### config.mk
export PLATFORM = ihp-sg13g2
export DESIGN_NAME = booth4_operand_sequencer
export DESIGN_NICKNAME = d
export VERILOG_FILES = /design/src/rtl/booth_pkg.sv /design/src/rtl/op_fifo2.sv /design/src/rtl/booth4_operand_sequencer.sv
export SDC_FILE = /design/constraint.sdc
export NUM_CORES = 1
export LEC_CHECK = 0
export BUFFER_PORTS_ARGS = -buffer_cell sg13g2_buf_2
export CORE_ASPECT_RATIO = 1.5
export CORE_UTILIZATION = 55
export DETAILED_ROUTE_END_ITERATION = 10
export PLACE_DENSITY = 0.89
export SETUP_SLACK_MARGIN = 0.02
export SLEW_MARGIN = 30
export SYNTH_ARGS = -nofsm -noshare
export SYNTH_HDL_FRONTEND = slang
export SYNTH_HIERARCHICAL = 1
export SYNTH_SLANG_ARGS = --single-unit
### constraint.sdc
create_clock -name clk -period 3.05 [get_ports clk]
set_clock_uncertainty 0.1 [all_clocks]
set_input_delay 0.305 -clock clk [delete_from_list [all_inputs] [get_ports clk]]
set_output_delay 0.305 -clock clk [all_outputs]
set_load 0.02 [all_outputs]
### src/rtl/booth_pkg.sv
// Shared definitions for the Booth-4 operand sequencer: default sizes and
// the sequencer FSM state encoding.
package booth_pkg;

  localparam int WIDTH_DEF   = 16;
  localparam int TIMEOUT_DEF = 64;
  localparam int CNT_W_DEF   = 7;

  typedef enum logic [2:0] {
    ST_IDLE   = 3'd0,
    ST_START  = 3'd1,
    ST_SEND_M = 3'd2,
    ST_SEND_Q = 3'd3,
    ST_WAIT   = 3'd4,
    ST_REARM  = 3'd5
  } seq_state_e;

endpackage

### src/rtl/op_fifo2.sv
// Two-entry synchronous FIFO holding operand pairs ahead of the core.
// A push into a full FIFO is taken only when a pop happens on the same edge.
module op_fifo2 #(
  parameter int DW = 32
) (
  input  logic          clk,
  input  logic          rst_n,
  input  logic          push,
  input  logic          pop,
  input  logic [DW-1:0] wr_data,
  output logic [DW-1:0] rd_data,
  output logic          full,
  output logic          empty
);

  logic [DW-1:0] mem_r [0:1];
  logic          wr_ptr_r;
  logic          rd_ptr_r;
  logic [1:0]    cnt_r;
  logic          do_push_s;
  logic          do_pop_s;

  assign full      = (cnt_r == 2'd2);
  assign empty     = (cnt_r == 2'd0);
  assign do_push_s = push && (!full || pop);
  assign do_pop_s  = pop && !empty;
  assign rd_data   = mem_r[rd_ptr_r];

  // Pointer and occupancy bookkeeping.
  always_ff @(posedge clk or negedge rst_n) begin
    if (!rst_n) begin
      wr_ptr_r <= 1'b0;
      rd_ptr_r <= 1'b0;
      cnt_r    <= 2'd0;
    end else begin
      if (do_push_s) wr_ptr_r <= ~wr_ptr_r;
      if (do_pop_s)  rd_ptr_r <= ~rd_ptr_r;
      case ({do_push_s, do_pop_s})
        2'b10:   cnt_r <= cnt_r + 2'd1;
        2'b01:   cnt_r <= cnt_r - 2'd1;
        default: cnt_r <= cnt_r;
      endcase
    end
  end

  // Storage write on accepted push.
  always_ff @(posedge clk or negedge rst_n) begin
    if (!rst_n) begin
      mem_r[0] <= {DW{1'b0}};
      mem_r[1] <= {DW{1'b0}};
    end else if (do_push_s) begin
      mem_r[wr_ptr_r] <= wr_data;
    end
  end

endmodule

### src/rtl/booth4_operand_sequencer.sv
// Feeds operand pairs to the radix-4 Booth core over its shared data bus,
// waits for done under a watchdog, collects the product and re-arms the core.
module booth4_operand_sequencer
  import booth_pkg::*;
#(
  parameter int WIDTH   = WIDTH_DEF,
  parameter int TIMEOUT = TIMEOUT_DEF,
  parameter int CNT_W   = CNT_W_DEF
) (
  input  logic               clk,
  input  logic               rst_n,
  input  logic               op_valid,
  output logic               op_ready,
  input  logic [WIDTH-1:0]   op_mcand,
  input  logic [WIDTH-1:0]   op_mplier,
  output logic               core_start,
  output logic [WIDTH-1:0]   core_data,
  input  logic               core_done,
  input  logic [2*WIDTH-1:0] core_prod,
  output logic               core_rearm,
  output logic               res_valid,
  input  logic               res_ready,
  output logic [2*WIDTH-1:0] res_prod,
  output logic               err_timeout
);

  localparam int PW = 2 * WIDTH;
  localparam logic [CNT_W-1:0] WD_LAST = CNT_W'(TIMEOUT - 1);

  seq_state_e        state_r;
  seq_state_e        next_s;
  logic              pop_s;
  logic              push_s;
  logic              fifo_full_s;
  logic              fifo_empty_s;
  logic              wd_hit_s;
  logic [PW-1:0]     fifo_rd_s;
  logic [PW-1:0]     job_r;
  logic [CNT_W-1:0]  wd_r;
  logic              core_start_r;
  logic              core_rearm_r;
  logic [WIDTH-1:0]  core_data_r;
  logic              res_valid_r;
  logic [PW-1:0]     res_prod_r;
  logic              err_timeout_r;

  assign op_ready    = !fifo_full_s;
  assign push_s      = op_valid && !fifo_full_s;
  assign core_start  = core_start_r;
  assign core_rearm  = core_rearm_r;
  assign core_data   = core_data_r;
  assign res_valid   = res_valid_r;
  assign res_prod    = res_prod_r;
  assign err_timeout = err_timeout_r;
  assign wd_hit_s    = (wd_r == WD_LAST);

  op_fifo2 #(.DW(PW)) u_fifo (
    .clk     (clk),
    .rst_n   (rst_n),
    .push    (push_s),
    .pop     (pop_s),
    .wr_data ({op_mcand, op_mplier}),
    .rd_data (fifo_rd_s),
    .full    (fifo_full_s),
    .empty   (fifo_empty_s)
  );

  // Next-state logic; a job is popped on the IDLE->START transition.
  always_comb begin
    next_s = state_r;
    pop_s  = 1'b0;
    case (state_r)
      ST_IDLE: begin
        if (!fifo_empty_s && !res_valid_r) begin
          next_s = ST_START;
          pop_s  = 1'b1;
        end else begin
          next_s = ST_IDLE;
        end
      end
      ST_START:  next_s = ST_SEND_M;
      ST_SEND_M: next_s = ST_SEND_Q;
      ST_SEND_Q: next_s = ST_WAIT;
      ST_WAIT: begin
        if (core_done || wd_hit_s) begin
          next_s = ST_REARM;
        end else begin
          next_s = ST_WAIT;
        end
      end
      ST_REARM:  next_s = ST_IDLE;
      default:   next_s = ST_IDLE;
    endcase
  end

  // State register.
  always_ff @(posedge clk or negedge rst_n) begin
    if (!rst_n) state_r <= ST_IDLE;
    else        state_r <= next_s;
  end

  // Core-side bus outputs, registered from the upcoming state so they line up with it.
  always_ff @(posedge clk or negedge rst_n) begin
    if (!rst_n) begin
      core_start_r <= 1'b0;
      core_rearm_r <= 1'b0;
      core_data_r  <= {WIDTH{1'b0}};
      job_r        <= {PW{1'b0}};
    end else begin
      core_start_r <= (next_s == ST_START);
      core_rearm_r <= (next_s == ST_REARM);
      if (pop_s) job_r <= fifo_rd_s;
      case (next_s)
        ST_START:  core_data_r <= fifo_rd_s[PW-1:WIDTH];
        ST_SEND_M: core_data_r <= job_r[PW-1:WIDTH];
        ST_SEND_Q: core_data_r <= job_r[WIDTH-1:0];
        default:   core_data_r <= core_data_r;
      endcase
    end
  end

  // Watchdog: cleared as Q is sent, counts every cycle spent waiting for done.
  always_ff @(posedge clk or negedge rst_n) begin
    if (!rst_n) begin
      wd_r <= {CNT_W{1'b0}};
    end else if (state_r == ST_SEND_Q) begin
      wd_r <= {CNT_W{1'b0}};
    end else if (state_r == ST_WAIT) begin
      wd_r <= wd_r + {{(CNT_W-1){1'b0}}, 1'b1};
    end
  end

  // Result capture and handshake; done wins over a same-cycle watchdog expiry.
  always_ff @(posedge clk or negedge rst_n) begin
    if (!rst_n) begin
      res_valid_r   <= 1'b0;
      res_prod_r    <= {PW{1'b0}};
      err_timeout_r <= 1'b0;
    end else begin
      if (state_r == ST_WAIT && core_done) begin
        res_valid_r <= 1'b1;
        res_prod_r  <= core_prod;
      end else if (res_valid_r && res_ready) begin
        res_valid_r <= 1'b0;
      end
      if (state_r == ST_WAIT && !core_done && wd_hit_s) begin
        err_timeout_r <= 1'b1;
      end
    end
  end

endmodule

After elaboration in Yosys (flattened, before gate mapping) --
Index checks and enable logic that the tools add are counted.
Operators by class: $lt $le $gt $ge 3, add/subtract/negate cells 3, equality and inequality tests 12, multiplexer cells 17, reduce and logical (&&, ||, !) cells 21, bitwise operators 4
Operators by type and width (count):
- two-way mux 32 bit | 4
- bitwise mux 64 bit | 1
- case mux 16 bit (3 select lines) | 1
- demux 32 bit (select 1 bit) | 1
- case mux 3 bit (5 select lines) | 1
- two-way mux 7 bit | 2
- equality test 3 x 2 -> 1 bit, second input constant | 4
- logical AND 1 bit | 9
- adder 7 x 1 -> 7 bit, second input constant | 1
- equality test 7 x 6 -> 1 bit, second input constant | 1
- equality test 3 x 1 -> 1 bit, second input constant | 2
- equality test 3 bit, second input constant | 2
- two-way mux 1 bit | 6
- nonzero test 2 bit | 3
- equality test 2 bit, second input constant | 2
- >= comparator 2 bit, second input constant | 2
- logical NOT 1 bit | 4
- NOT 1 -> 2 bit | 2
- case mux 2 bit (2 select lines) | 1
- logical NOT 3 bit | 1
- nonzero test 3 bit | 1
- adder 2 x 1 -> 2 bit, second input constant | 1
- equality test 2 x 1 -> 1 bit, second input constant | 1
- logical NOT 2 bit | 1
- other kinds (4) | 6
Word-level totals: flip-flop bits (word level) 162, input port bits 69, output and inout bits 53, word-level logic and storage cells 74

Longest topological paths before layout --
Gate-level depths: netlist (run 1).
depth after elaboration 9, gate-level depth with buffers 12, depth with buffers taken out 7

By module --
The synthesis (run 1) kept the hierarchy.
Modules (own cells, without submodules):
- booth4_operand_sequencer | cells each 317, times used 1, seq. area each 4604.9 µm², area each 7318.1 µm²
- op_fifo2 | cells each 201, times used 1, seq. area each 3331.2 µm², area each 5700.8 µm²

Worst setup path after synthesis (run 1) --
OpenSTA, ideal clock, no wires.
path type flip-flop to flip-flop, start register u_fifo.cnt_r[0], end register u_fifo/mem_r[0] (netlist name), slack 1.489 ns, period minus slack after synthesis 1.561 ns, arrival time 1.340 ns, cell stages (with the launch flop) 13, library setup time 0.122 ns, data required time 2.828 ns, path buffers 5, cells stage by stage dfrbpq_1 buf_8 nor2_1 nor4_1 nand2b_1 buf_2 inv_2 buf_8 nand2b_2 o21ai_1 buf_8 buf_16 mux2_1
On the way: word-level cells in the longest chain between the ends 7, elaborated cells between the ends (all ways) 10, classes of those cells 1 x eq/ne; 2 x mux; 7 x reduce/logical
Ends and longest elaborated chain:
- from (decl) | RTL line op_fifo2.sv:19 | logic [1:0] cnt_r;
- from (signal assigned) | RTL line op_fifo2.sv:39 | 2'b10: cnt_r <= cnt_r + 2'd1;
- from (signal assigned) | RTL line op_fifo2.sv:40 | 2'b01: cnt_r <= cnt_r - 2'd1;
- from (signal assigned) | RTL line op_fifo2.sv:41 | default: cnt_r <= cnt_r;
- logical NOT 2 bit | RTL line op_fifo2.sv:24 | assign empty = (cnt_r == 2'd0);
- via fifo_empty_s | RTL line booth4_operand_sequencer.sv:35 | logic fifo_empty_s;
- logical NOT 1 bit | RTL line booth4_operand_sequencer.sv:74 | if (!fifo_empty_s && !res_valid_r) begin
- logical AND 1 bit | RTL line booth4_operand_sequencer.sv:74
- two-way mux 1 bit | RTL line booth4_operand_sequencer.sv:74
- two-way mux 1 bit | RTL line booth4_operand_sequencer.sv:72 | case (state_r)
- via pop_s | RTL line booth4_operand_sequencer.sv:32 | logic pop_s;
- logical OR 1 bit | RTL line op_fifo2.sv:25 | assign do_push_s = push && (!full || pop);
- logical AND 1 bit | RTL line op_fifo2.sv:25
- to (signal, indexed assignment) | RTL line op_fifo2.sv:52 | mem_r[wr_ptr_r] <= wr_data;
- to (decl) | RTL line op_fifo2.sv:16 | logic [DW-1:0] mem_r [0:1];
The timed path passes the listed nets, and every way through them passes these cells. A chain may end at the register's enable or synchronous reset.

Worst setup path after layout (run 1) --
start register u_fifo.cnt_r[1], end register u_fifo/mem_r[16] (netlist name)
On the way: word-level cells in the longest chain between the ends 7, elaborated cells between the ends (all ways) 10, classes of those cells 1 x eq/ne; 2 x mux; 7 x reduce/logical
Ends and longest elaborated chain (RTL line):
- logical NOT 2 bit | op_fifo2.sv:24
- via fifo_empty_s | booth4_operand_sequencer.sv:35
- logical NOT 1 bit | booth4_operand_sequencer.sv:74
- logical AND 1 bit | booth4_operand_sequencer.sv:74
- two-way mux 1 bit | booth4_operand_sequencer.sv:74
- two-way mux 1 bit | booth4_operand_sequencer.sv:72
- logical OR 1 bit | op_fifo2.sv:25
- logical AND 1 bit | op_fifo2.sv:25
The timed path passes the listed nets, and every way through them passes these cells.

==> results.md, run 1 <==
- Status: complete, but fails checks
- Failing checks: fanout limit
- Slew @ Worst Pin: 0.549 ns
- Hold Crit Class: in -> reg
- Area of the multi-input gates: 0.00425 mm^2
- TritonCTS Buffers: 49
- Final-layout fill cell count: 936
- Cell taking the most area after synthesis: dfrbpq_1
- Largest net degree at the start of global routing: 17
- RSZ-0062 raised after global routing: no
- Maxcap violations: 0
- Total gr overflow: 0
- Setup tns final: 0 ns
- Dpl hpwl: 17.8 mm
- XOR/XNOR Fraction of Synth Area: 0.334%
- Post-cts repair resize count: 0
- Drt total wl: 23.7 mm
- Residual DRC: 0
- CP Data Arrival Time: 2.34 ns
- Die extent in y: 223 um
- Vias: 4812
- Post-synth net total: 587
- Final core area utilization: 67.5%
- WS Path Type: reg -> reg
- Post-synthesis mux area share: 22.4%
- Diode count: 0
- Initial antenna violation count: 0
- Crit path top cell by count: buf_2
- Cts hold-fix bufs: 1
- DP Cell Count: 674
- Endpoints failing setup: 0
- Die X: 161 um
- Most frequent cells in the layout: dfrbpq_1, mux2_1, buf_2, buf_1
- Yosys top cell area share: 61.0%
- Post-synthesis register bit count: 162
- Power per Cell Area: 607 mW/mm^2
- Routed Antenna Nets: 0
- Worst Path Required: 3.20 ns
- P_leak: 624 nW
- Crit share post-route: 71.8%
- Setup Fix Bufs, Post-CTS: 0
- Worst Path Max Fanout: 8
- # rows: 49
- Crit path capture type: flip-flop
- Vias in the first global route: 5017
- CTS tree: built
- Tot GR Track Use: 8.81%
- Register area: 0.00794 mm^2
- Worst skew pair latency: 0.37 ns
- Worst r2r src: u_fifo/cnt_r[1]$_DFFE_PN0P_
- Nets: 807
- Pre-antenna DRT Iters: 4
- H-tree depth: 5
- Core area: 0.0232 mm^2
- Crit start category: flip-flop
- Clock transition at path regs: 0.03 ns
- Starting Density: 56.1%
- Top cells by area, synth: dfrbpq_1, mux2_1, a22oi_1
- Initial drt markers: 274
- Gate Count Post-Synth: 518
- Slew Limit Fails: 0
- CTS Buffer Depth: 3
- I/O Buffers: 121
- Launch point of the worst path: u_fifo/cnt_r[1]$_DFFE_PN0P_
- Simple-gate area share of the yosys netlist: 4.17%
- First-pass GRT wire length: 36.4 mm
- IO Pins: 122
- Share of cells above drive strength 1: 24.7%
- Crit path cell chain: nor2_1 -> nor4_1 -> nand2b_1 -> inv_2 -> nand2b_2 -> o21ai_1 -> buf_2 -> buf_2 -> mux2_1
- Crit-path max cell delay: 0.46 ns
- Post-synthesis compound-gate area fraction: 5.75%
- Final hold vios: 0
- Gp weighted congestion: 0.511
- Clock Sinks: 162
- Max-fanout violation count: 1
- Die area: 0.0359 mm^2
- Maximum VDD drop: 6470 uV
- Vias/cell: 6.52
- Main combinational cell family by area after synthesis: multiplexers
- Root Buffer: buf_8
- Overall Power: 9.51 mW
- Commonest non-fill, non-tap cell in the layout: dfrbpq_1
- Final WS setup: 0.860 ns
- Mean Syn Cell Area: 25.1 um^2
- Synth cell types: 31
- Post-route insts no fill: 738
- N_taps: 0
- Critical Path Slowest Stage Cell: o21ai_1
- Cell Area, Synth: 0.0130 mm^2
- Sequential-to-total area share from yosys stat: 61.0%
- HP Start: op_mplier[13]
- Max frequency: 457 MHz
- Tightest slew margin relative to the limit: 78.1%
- YS warnings: 4
- DR WL/cell: 32.1 um
- Final min period: 2.19 ns
- Layout area overhead: 20.2%
- Pre-CTS setup slack: 0.865 ns
-- through the flow --
stage          cell area [um^2]  hold slack [ns]
2_1_floorplan             13000            0.169
3_3_place_gp              13900            0.173
3_5_place_dp              13900            0.187
4_1_cts                   15500           0.0100
5_1_grt                   15700        0.0000729
6_report                  15700           0.0383
-- critical path, delay by kind of cell, from the launching register on --
family / cells / cell delay (ns)
buffers and inverters: 3 / 0.58
AO/OA/AOI/OAI: 1 / 0.46
AND/OR/NAND/NOR: 4 / 0.53
flip-flops: 1 / 0.22
multiplexers: 1 / 0.19
-- worst paths after layout --
path / depth (start not counted) / end / slack (ns)
setup / recovery: 9 / u_fifo/mem_r[16]$_DFFE_PN0P_ / 0.86
hold / removal: 2 / u_fifo/mem_r[45]$_DFFE_PN0P_ / 0.04
setup reg to reg: 9 / u_fifo/mem_r[16]$_DFFE_PN0P_ / 0.86
hold reg to reg: 1 / err_timeout$_DFFE_PN0P_ / 0.19
max in group asynchronous: 5 / core_data[0]$_DFFE_PN0P_ / 1.81
min in group asynchronous: 1 / job_r[27]$_DFFE_PN0P_ / 0.06
-- final cells by class --
type                            instances  area share (%)
Clock buffer                           49            9.61
Clock inverter                          2          0.0695
Inverter                               27           0.950
Multi-Input combinational cell        296            27.1
Sequential cell                       162            50.7
Timing Repair Buffer                  202            11.6
-- routing by layer --
metal	global-route usage [%]	wire length, um	up-vias
Metal1	-	-	2417
Metal2	23.3	12700	2272
Metal3	13.0	10200	120
Metal4	0.0866	669	3
Metal5	0	24	-
-- logic make-up (layout without fill, tap and decap cells) --
logic type      after synthesis  count (layout)
mux                         160             160
simple gates                 60              60
compound gates               73              73
buf+inv                      60             280
flops                       162             162
xor+xnor                      3               3
-- synth_stat cells --
cell      number
dfrbpq_1     162
mux2_1       156
a22oi_1       33
inv_1         26
o21ai_1       24
or2_1         16
a21oi_1       11
buf_8         11
nor2_1         9
nand2_1        8
buf_2          7
and2_1         6
buf_16         6
a221oi_1       5
buf_1          5
buf_4          4
mux2_2         4
nor3_1         4
nand2b_1       3
nor2b_1        3
nand3_1        2
nand3b_1       2
nor2b_2        2
xor2_1         2
and3_1         1
inv_2          1
nand2_2        1
nand2b_2       1
nand4_1        1
nor4_1         1
xnor2_1        1
-- state kept, by name, summed over array words and instances, names as in the netlist --
name             count
u_fifo/cnt_r         2
core_rearm           1
job_r               32
err_timeout          1
u_fifo/mem_r        64
state_r              3
res_valid            1
res_prod            32
core_data           16
core_start           1
u_fifo/wr_ptr_r      1
wd_r                 7
u_fifo/rd_ptr_r      1
-- where the power goes --
part | internal (mW) | switching, mW
logic | 1.36 | 1.21
registers | 4.33 | 0.386
clock network | 1.55 | 0.675
total | 7.24 | 2.27
No activity file was read; power rests on OpenSTA's default activity.
==> run 2, diff against run 1 <==
- clock period: 3.05 -> 2.2 ns (I/O delays scaled with it)
==> results.md, run 2 (synthesized netlist as in run 1, its figures left out) <==
- First-pass GRT wire length: 41.0 mm (+13%)
- Clock Power Share: 23.3% (-0.2 points)
- Hold Crit Class: reg -> reg
- Worst Path Required: 2.34 ns (-0.86 ns)
- Worst Path Max Fanout: 8 (unchanged)
- Routed Antenna Nets: 0 (unchanged)
- Reg2Reg Capture Point: u_fifo/mem_r[21]$_DFFE_PN0P_
- I/O Buffers: 121 (unchanged)
- Dpl hpwl: 17.7 mm (-0.24%)
- CTS Buffer Depth: 3 (unchanged)
- Setup tns final: 0 ns (unchanged)
- Max frequency: 546 MHz (+19%)
- Vias in the first global route: 5385 (+7.3%)
- Slew Limit Fails: 0 (unchanged)
- Gp weighted congestion: 0.517 (+1.2%)
- Layout area overhead: 27.5%
- P_int: 10.1 mW (+40%)
- Post-route insts no fill: 799 (+8.3%)
- Maxcap violations: 0 (unchanged)
- Root Buffer: buf_8
- HP Start: core_data[11]$_DFFE_PN0P_
- Worst r2r src: u_fifo/cnt_r[1]$_DFFE_PN0P_
- Max-fanout violation count: 1 (unchanged)
- IO Pins: 122 (unchanged)
- Critical path's top delay family: simple AND/OR/NAND/NOR gates
- DR WL/cell: 33.3 um (+3.8%)
- Residual DRC: 0 (unchanged)
- Crit path depth: 8 (-1)
- Biggest register: u_fifo/mem_r
- Crit path cell chain: nor2_1 -> nor4_1 -> nand2b_1 -> inv_2 -> nand2b_2 -> o21ai_1 -> buf_1 -> mux2_1
- Hold depth: 2 (unchanged)
- Final hold vios: 0 (unchanged)
- Crit path capture type: flip-flop
- Critical Path Slowest Stage Cell: o21ai_1
- Slew @ Worst Pin: 0.410 ns (-0.140 ns)
- Maximum VDD drop: 15300 uV (+140%)
- WL Metal3: 10.9 mm (+6.2%)
- # rows: 49 (unchanged)
- Clock Sinks: 162 (unchanged)
- Final-layout fill cell count: 829 (-11%)
- FF-to-FF setup slack: 0.37 ns (-0.49 ns)
- Core area: 0.0232 mm^2 (unchanged)
- Nets: 868 (+7.6%)
- Final WS setup: 0.367 ns (-0.493 ns)
- Clock transition at path regs: 0.03 ns (about the same)
- Most frequent cells in the layout: dfrbpq_1, mux2_1, buf_2, buf_1, dlygate4sd3_1
- P_leak: 594 nW (-4.8%)
- Pre-antenna DRT Iters: 4 (unchanged)
- WL Metal2: 14.7 mm (+15%)
- CTS tree: built
- Starting Density: 56.1% (unchanged)
- Initial antenna violation count: 0 (unchanged)
- Vias: 5214 (+8.4%)
- Status: complete, but fails checks
- Power per Cell Area: 805 mW/mm^2 (+33%)
- Worst hold endpoint: core_data[11]$_DFFE_PN0P_
- Vias/cell: 6.53 (about the same)
- Pre-CTS setup slack: 0.409 ns (-0.455 ns)
- TritonCTS Buffers: 49 (unchanged)
- Endpoints failing setup: 0 (unchanged)
- Die X: 161 um (unchanged)
- Share of cells above drive strength 1: 23.0% (-1.6 points)
- Commonest non-fill, non-tap cell in the layout: dfrbpq_1
- Die extent in y: 223 um (unchanged)
- Buf/Inv on CP: 2 (-1)
- Max reg flops: 64 (unchanged)
- RSZ-0062 raised after global routing: no
- Comb pwr share: 27.5% (+0.5 points)
- WS Path Type: reg -> reg
- R2R depth: 8 (-1)
- Tightest slew margin relative to the limit: 83.7% (+5.6 points)
- Net Sw Frac: 24.4% (+0.55 points)
- Largest net degree at the start of global routing: 17 (unchanged)
- Final min period: 1.83 ns (-0.357 ns)
- DP Cell Count: 676 (+0.30%)
- Total gr overflow: 0 (unchanged)
- Metal4 wire len: 1.05 mm (+57%)
- Post-cts repair resize count: 0 (unchanged)
- Die area: 0.0359 mm^2 (unchanged)
- Crit-path max cell delay: 0.36 ns (-0.10 ns)
- Crit share post-route: 83.3% (+12 points)
- Worst skew pair latency: 0.38 ns (about the same)
- Initial drt markers: 395 (+44%)
- H-tree depth: 5 (unchanged)
- N_taps: 0 (unchanged)
- Net Sw Power: 3.26 mW (+44%)
- Failing checks: fanout limit
- Crit start category: flip-flop
- Drt total wl: 26.6 mm (+12%)
- Tot GR Track Use: 10.1% (+1.3 points)
- CP Data Arrival Time: 1.97 ns (-0.37 ns)
- Seq pwr share: 49.2% (-0.4 points)
- Diode count: 0 (unchanged)
## run 2: cell count changes in the layout (fill, tap and decap cells not counted), sizes merged
cell | before | now
buf | 238 | 245
dlygate4sd3 | 13 | 67
## run 2: repair_timing
item	in CTS	in global routing
hold endpoints to repair	98	1
hold buffers	66	1
setup buffers	0	5
setup endpoints to repair	0	1
## run 2: metal layers
metal / up-vias / part of all wire [%] / global-route usage [%]
Metal1: 2538 / - / -
Metal2: 2512 / 55 / 27.3
Metal3: 162 / 41 / 14.0
Metal4: 2 / 3.9 / 0.532
Metal5: - / 0.0075 / 0
## run 2: area by class of cell
type / instances / area (um^2) / share of cell area [%]
flip-flops and latches: 162 / 7940 / 47.8
clock inverters: 2 / 10.9 / 0.0656
repair buffers: 263 / 2750 / 16.6
inverters: 27 / 149 / 0.896
clock buffers: 49 / 1500 / 9.06
multi-input cells: 296 / 4250 / 25.6
## run 2: metrics by stage
step	utilization (%)	cell area [um^2]	power, mW	hold slack, ns
finish	71.5	16600	13.4	0.197
global route	71.5	16600	13.9	0.135
CTS	71.3	16500	13.3	0.0368
detailed placement	60.1	13900	10.0	0.190
global placement	60.1	13900	9.82	0.173
floorplan	-	13000	9.24	0.169
## run 2: how the worst max path moves through the flow
stage,from,endpoint,slack [ns]
after floorplan,u_fifo/cnt_r[0]$_DFFE_PN0P_,u_fifo/mem_r[0]$_DFFE_PN0P_,0.64
after global placement,u_fifo/cnt_r[1]$_DFFE_PN0P_,u_fifo/mem_r[56]$_DFFE_PN0P_,0.49
after detailed placement,u_fifo/cnt_r[1]$_DFFE_PN0P_,u_fifo/mem_r[54]$_DFFE_PN0P_,0.41
after CTS,u_fifo/cnt_r[1]$_DFFE_PN0P_,u_fifo/mem_r[54]$_DFFE_PN0P_,0.35
after global routing,u_fifo/cnt_r[1]$_DFFE_PN0P_,u_fifo/mem_r[22]$_DFFE_PN0P_,0.12
final,u_fifo/cnt_r[1]$_DFFE_PN0P_,u_fifo/mem_r[21]$_DFFE_PN0P_,0.37
## run 2: power by group through the flow
stage          Clock (mW)  Combinational, mW  Sequential, mW
3_3_place_gp            0               3.33            6.50
4_1_cts              3.12               3.60            6.56
2_1_floorplan           0               2.63            6.61
5_1_grt              3.28               3.95            6.68
6_report             3.12               3.68            6.57
3_5_place_dp            0               3.46            6.57
## run 2: worst register-to-register path, stage by stage (launching register included)
cell and delay (ns):
dfrbpq_1 0.23, nor2_1 0.15, nor4_1 0.08, nand2b_1 0.06, inv_2 0.04, nand2b_2 0.14
o21ai_1 0.36, buf_1 0.30, mux2_1 0.23
==> run 3, diff against run 2 <==
- ABC_AREA: unset -> 1
- CORE_UTILIZATION: 55 -> 51
- PLACE_DENSITY: 0.89 -> 0.87
- clock period: 2.2 -> 1.5 ns (I/O delays scaled with it)
==> results.md, run 3 <==
- Status: complete, but fails checks
- Failing checks: fanout limit
- Worst Path Max Fanout: 7 (-1)
- Crit path capture type: flip-flop
- Commonest cells post-synth: dfrbpq_1, nand2_1, mux2_1
- Max-fanout violation count: 1 (unchanged)
- Synth cell types: 29 (-6.5%)
- Crit start category: flip-flop
- Clock transition at path regs: 0.03 ns (about the same)
- Pre-antenna DRT Iters: 4 (unchanged)
- Placed cell areas: 0.0148 mm^2 (+6.0%)
- Final hold vios: 0 (unchanged)
- Tot GR Track Use: 9.34% (-0.73 points)
- Top cells by area, synth: dfrbpq_1, mux2_1, nand2_1
- Die area: 0.0393 mm^2 (+9.4%)
- Maximum VDD drop: 16800 uV (+9.1%)
- Cell Area, Synth: 0.0135 mm^2 (+3.6%)
- Tightest slew margin relative to the limit: 90.3% (+6.7 points)
- Commonest non-fill, non-tap cell in the layout: dfrbpq_1
- RSZ-0062 raised after global routing: yes
- Gate Count Post-Synth: 682 (+32%)
- Setup Fix Bufs, Post-CTS: 0 (unchanged)
- DP Cell Count: 868 (+28%)
- Vias: 5955 (+14%)
- Layout area overhead: 29.2%
- Die extent in y: 234 um (+4.8%)
- Initial drt markers: 423 (+7.1%)
- Max frequency: 728 MHz (+33%)
- YS warnings: 4 (unchanged)
- Power per Cell Area: 1090 mW/mm^2 (+36%)
- Worst Path Required: 1.64 ns (-0.70 ns)
- DR WL/cell: 27.4 um (-18%)
- Yosys top cell area share: 58.9% (-2.1 points)
- Core area: 0.0260 mm^2 (+12%)
- Worst skew pair latency: 0.36 ns (-0.02 ns)
- Final core area utilization: 66.9% (-4.6 points)
- Slew Limit Fails: 0 (unchanged)
- I/O Buffers: 121 (unchanged)
- Biggest register: u_fifo/mem_r
- Diode count: 0 (unchanged)
- Post-synthesis register bit count: 162 (unchanged)
- N_taps: 0 (unchanged)
- Share of cells above drive strength 1: 23.4% (+0.40 points)
- Slew @ Worst Pin: 0.242 ns (-0.167 ns)
- Hold Crit Class: in -> reg
- Nets: 1055 (+22%)
- Drt total wl: 27.0 mm (+1.5%)
- Final min period: 1.37 ns (-0.460 ns)
- Total gr overflow: 0 (unchanged)
- Vias in the first global route: 5985 (+11%)
- Endpoints failing setup: 0 (unchanged)
- First-pass GRT wire length: 41.9 mm (+2.2%)
- Post-synth net total: 751 (+28%)
- Die X: 168 um (+4.4%)
- Root Buffer: buf_8
- Final-layout fill cell count: 1108 (+34%)
- CTS Buffer Depth: 3 (unchanged)
- Residual DRC: 0 (unchanged)
- H-tree depth: 5 (unchanged)
- Final WS setup: 0.127 ns (-0.240 ns)
- P_leak: 707 nW (+19%)
- Overall Power: 19.0 mW (+42%)
- Largest net degree at the start of global routing: 17 (unchanged)
- Maxcap violations: 0 (unchanged)
- Hold Worst Slack: 0.0702 ns (-0.127 ns)
- # rows: 52 (+6.1%)
- Most frequent cells in the layout: dfrbpq_1, nand2_1, buf_2, buf_1, mux2_1
- Top_reg_cell synth: dfrbpq_1
- Gp weighted congestion: 0.511 (-1.1%)
- Mean Syn Cell Area: 19.8 um^2 (-21%)
- Setup tns final: 0 ns (unchanged)
- Post-route insts no fill: 986 (+23%)
- Crit share post-route: 91.6% (+8.2 points)
- Final Cell Area: 0.0174 mm^2 (+5.0%)
- WS Path Type: reg -> reg
- Vias/cell: 6.04 (-7.4%)
- Clock Sinks: 162 (unchanged)
- CP Data Arrival Time: 1.51 ns (-0.46 ns)
- Top-count cell post-synth: dfrbpq_1
- Pre-CTS setup slack: 0.0979 ns (-0.311 ns)
- Dpl hpwl: 19.4 mm (+9.6%)
- IO Pins: 122 (unchanged)
- Sequential-to-total area share from yosys stat: 58.9% (-2.1 points)
- Routed Antenna Nets: 0 (unchanged)
- CTS tree: built
- Cell taking the most area after synthesis: dfrbpq_1
- TritonCTS Buffers: 49 (unchanged)
- Max reg flops: 64 (unchanged)
- Initial antenna violation count: 0 (unchanged)
- Starting Density: 51.8% (-4.3 points)
## run 3: final timing paths
kind / start / slack, ns / cells after the start / end
setup reg to reg: u_fifo/cnt_r[0]$_DFFE_PN0P_ / 0.13 / 8 / core_data[1]$_DFFE_PN0P_
hold / removal: op_valid / 0.07 / 5 / u_fifo/mem_r[52]$_DFFE_PN0P_
min in group asynchronous: rst_n / 0.32 / 2 / u_fifo/mem_r[44]$_DFFE_PN0P_
hold reg to reg: u_fifo/mem_r[56]$_DFFE_PN0P_ / 0.19 / 2 / u_fifo/mem_r[56]$_DFFE_PN0P_
max in group asynchronous: rst_n / 0.48 / 5 / core_data[8]$_DFFE_PN0P_
setup / recovery: u_fifo/cnt_r[0]$_DFFE_PN0P_ / 0.13 / 8 / core_data[1]$_DFFE_PN0P_
## run 3: worst max-delay path, stage by stage (launching register included)
cell and delay (ns):
dfrbpq_1 0.17, nor2_1 0.11, nor3_2 0.07, nand2_1 0.06, buf_1 0.18, buf_1 0.20, buf_1 0.17, nand3_1 0.13
nand3_1 0.07
## run 3: final cells by class
cell class | instances | area [um^2] | area share, %
flip-flops and latches | 162 | 7940 | 45.5
multi-input cells | 435 | 4570 | 26.2
inverters | 36 | 216 | 1.24
clock buffers | 49 | 1500 | 8.63
clock inverters | 2 | 10.9 | 0.0625
repair buffers | 302 | 3190 | 18.3
## run 3: what timing repair did
| action | 4_1_cts | 5_1_grt |
|---|---|---|
| gates resized for setup | 0 | 11 |
| endpoints found under the hold margin | 102 | 0 |
| hold buffers | 67 | 0 |
| setup endpoints to repair | 0 | 71 |
## run 3: power breakdown
part | total [mW] | switching (mW) | internal (mW)
Sequential | 9.25 | 0.678 | 8.57
Combinational | 5.24 | 2.85 | 2.39
Clock | 4.55 | 1.38 | 3.16
## run 3: layer usage
metal	part of all wire (%)	up-vias	track usage, %	wire (um)
Metal5	0	-	0	0
Metal4	4.6	0	0.209	1230
Metal3	41	193	13.3	11100
Metal2	54	2688	25.3	14700
Metal1	-	3074	-	-
## run 3: cells by family (layout without fill, tap and decap cells)
group	count (synthesis)	count (layout)	synth area share (%)
simple gates	314	314	19.9
xor+xnor	3	3	0.323
compound gates	38	38	2.76
flops	162	162	58.9
mux	80	80	10.8
buf+inv	85	389	7.35
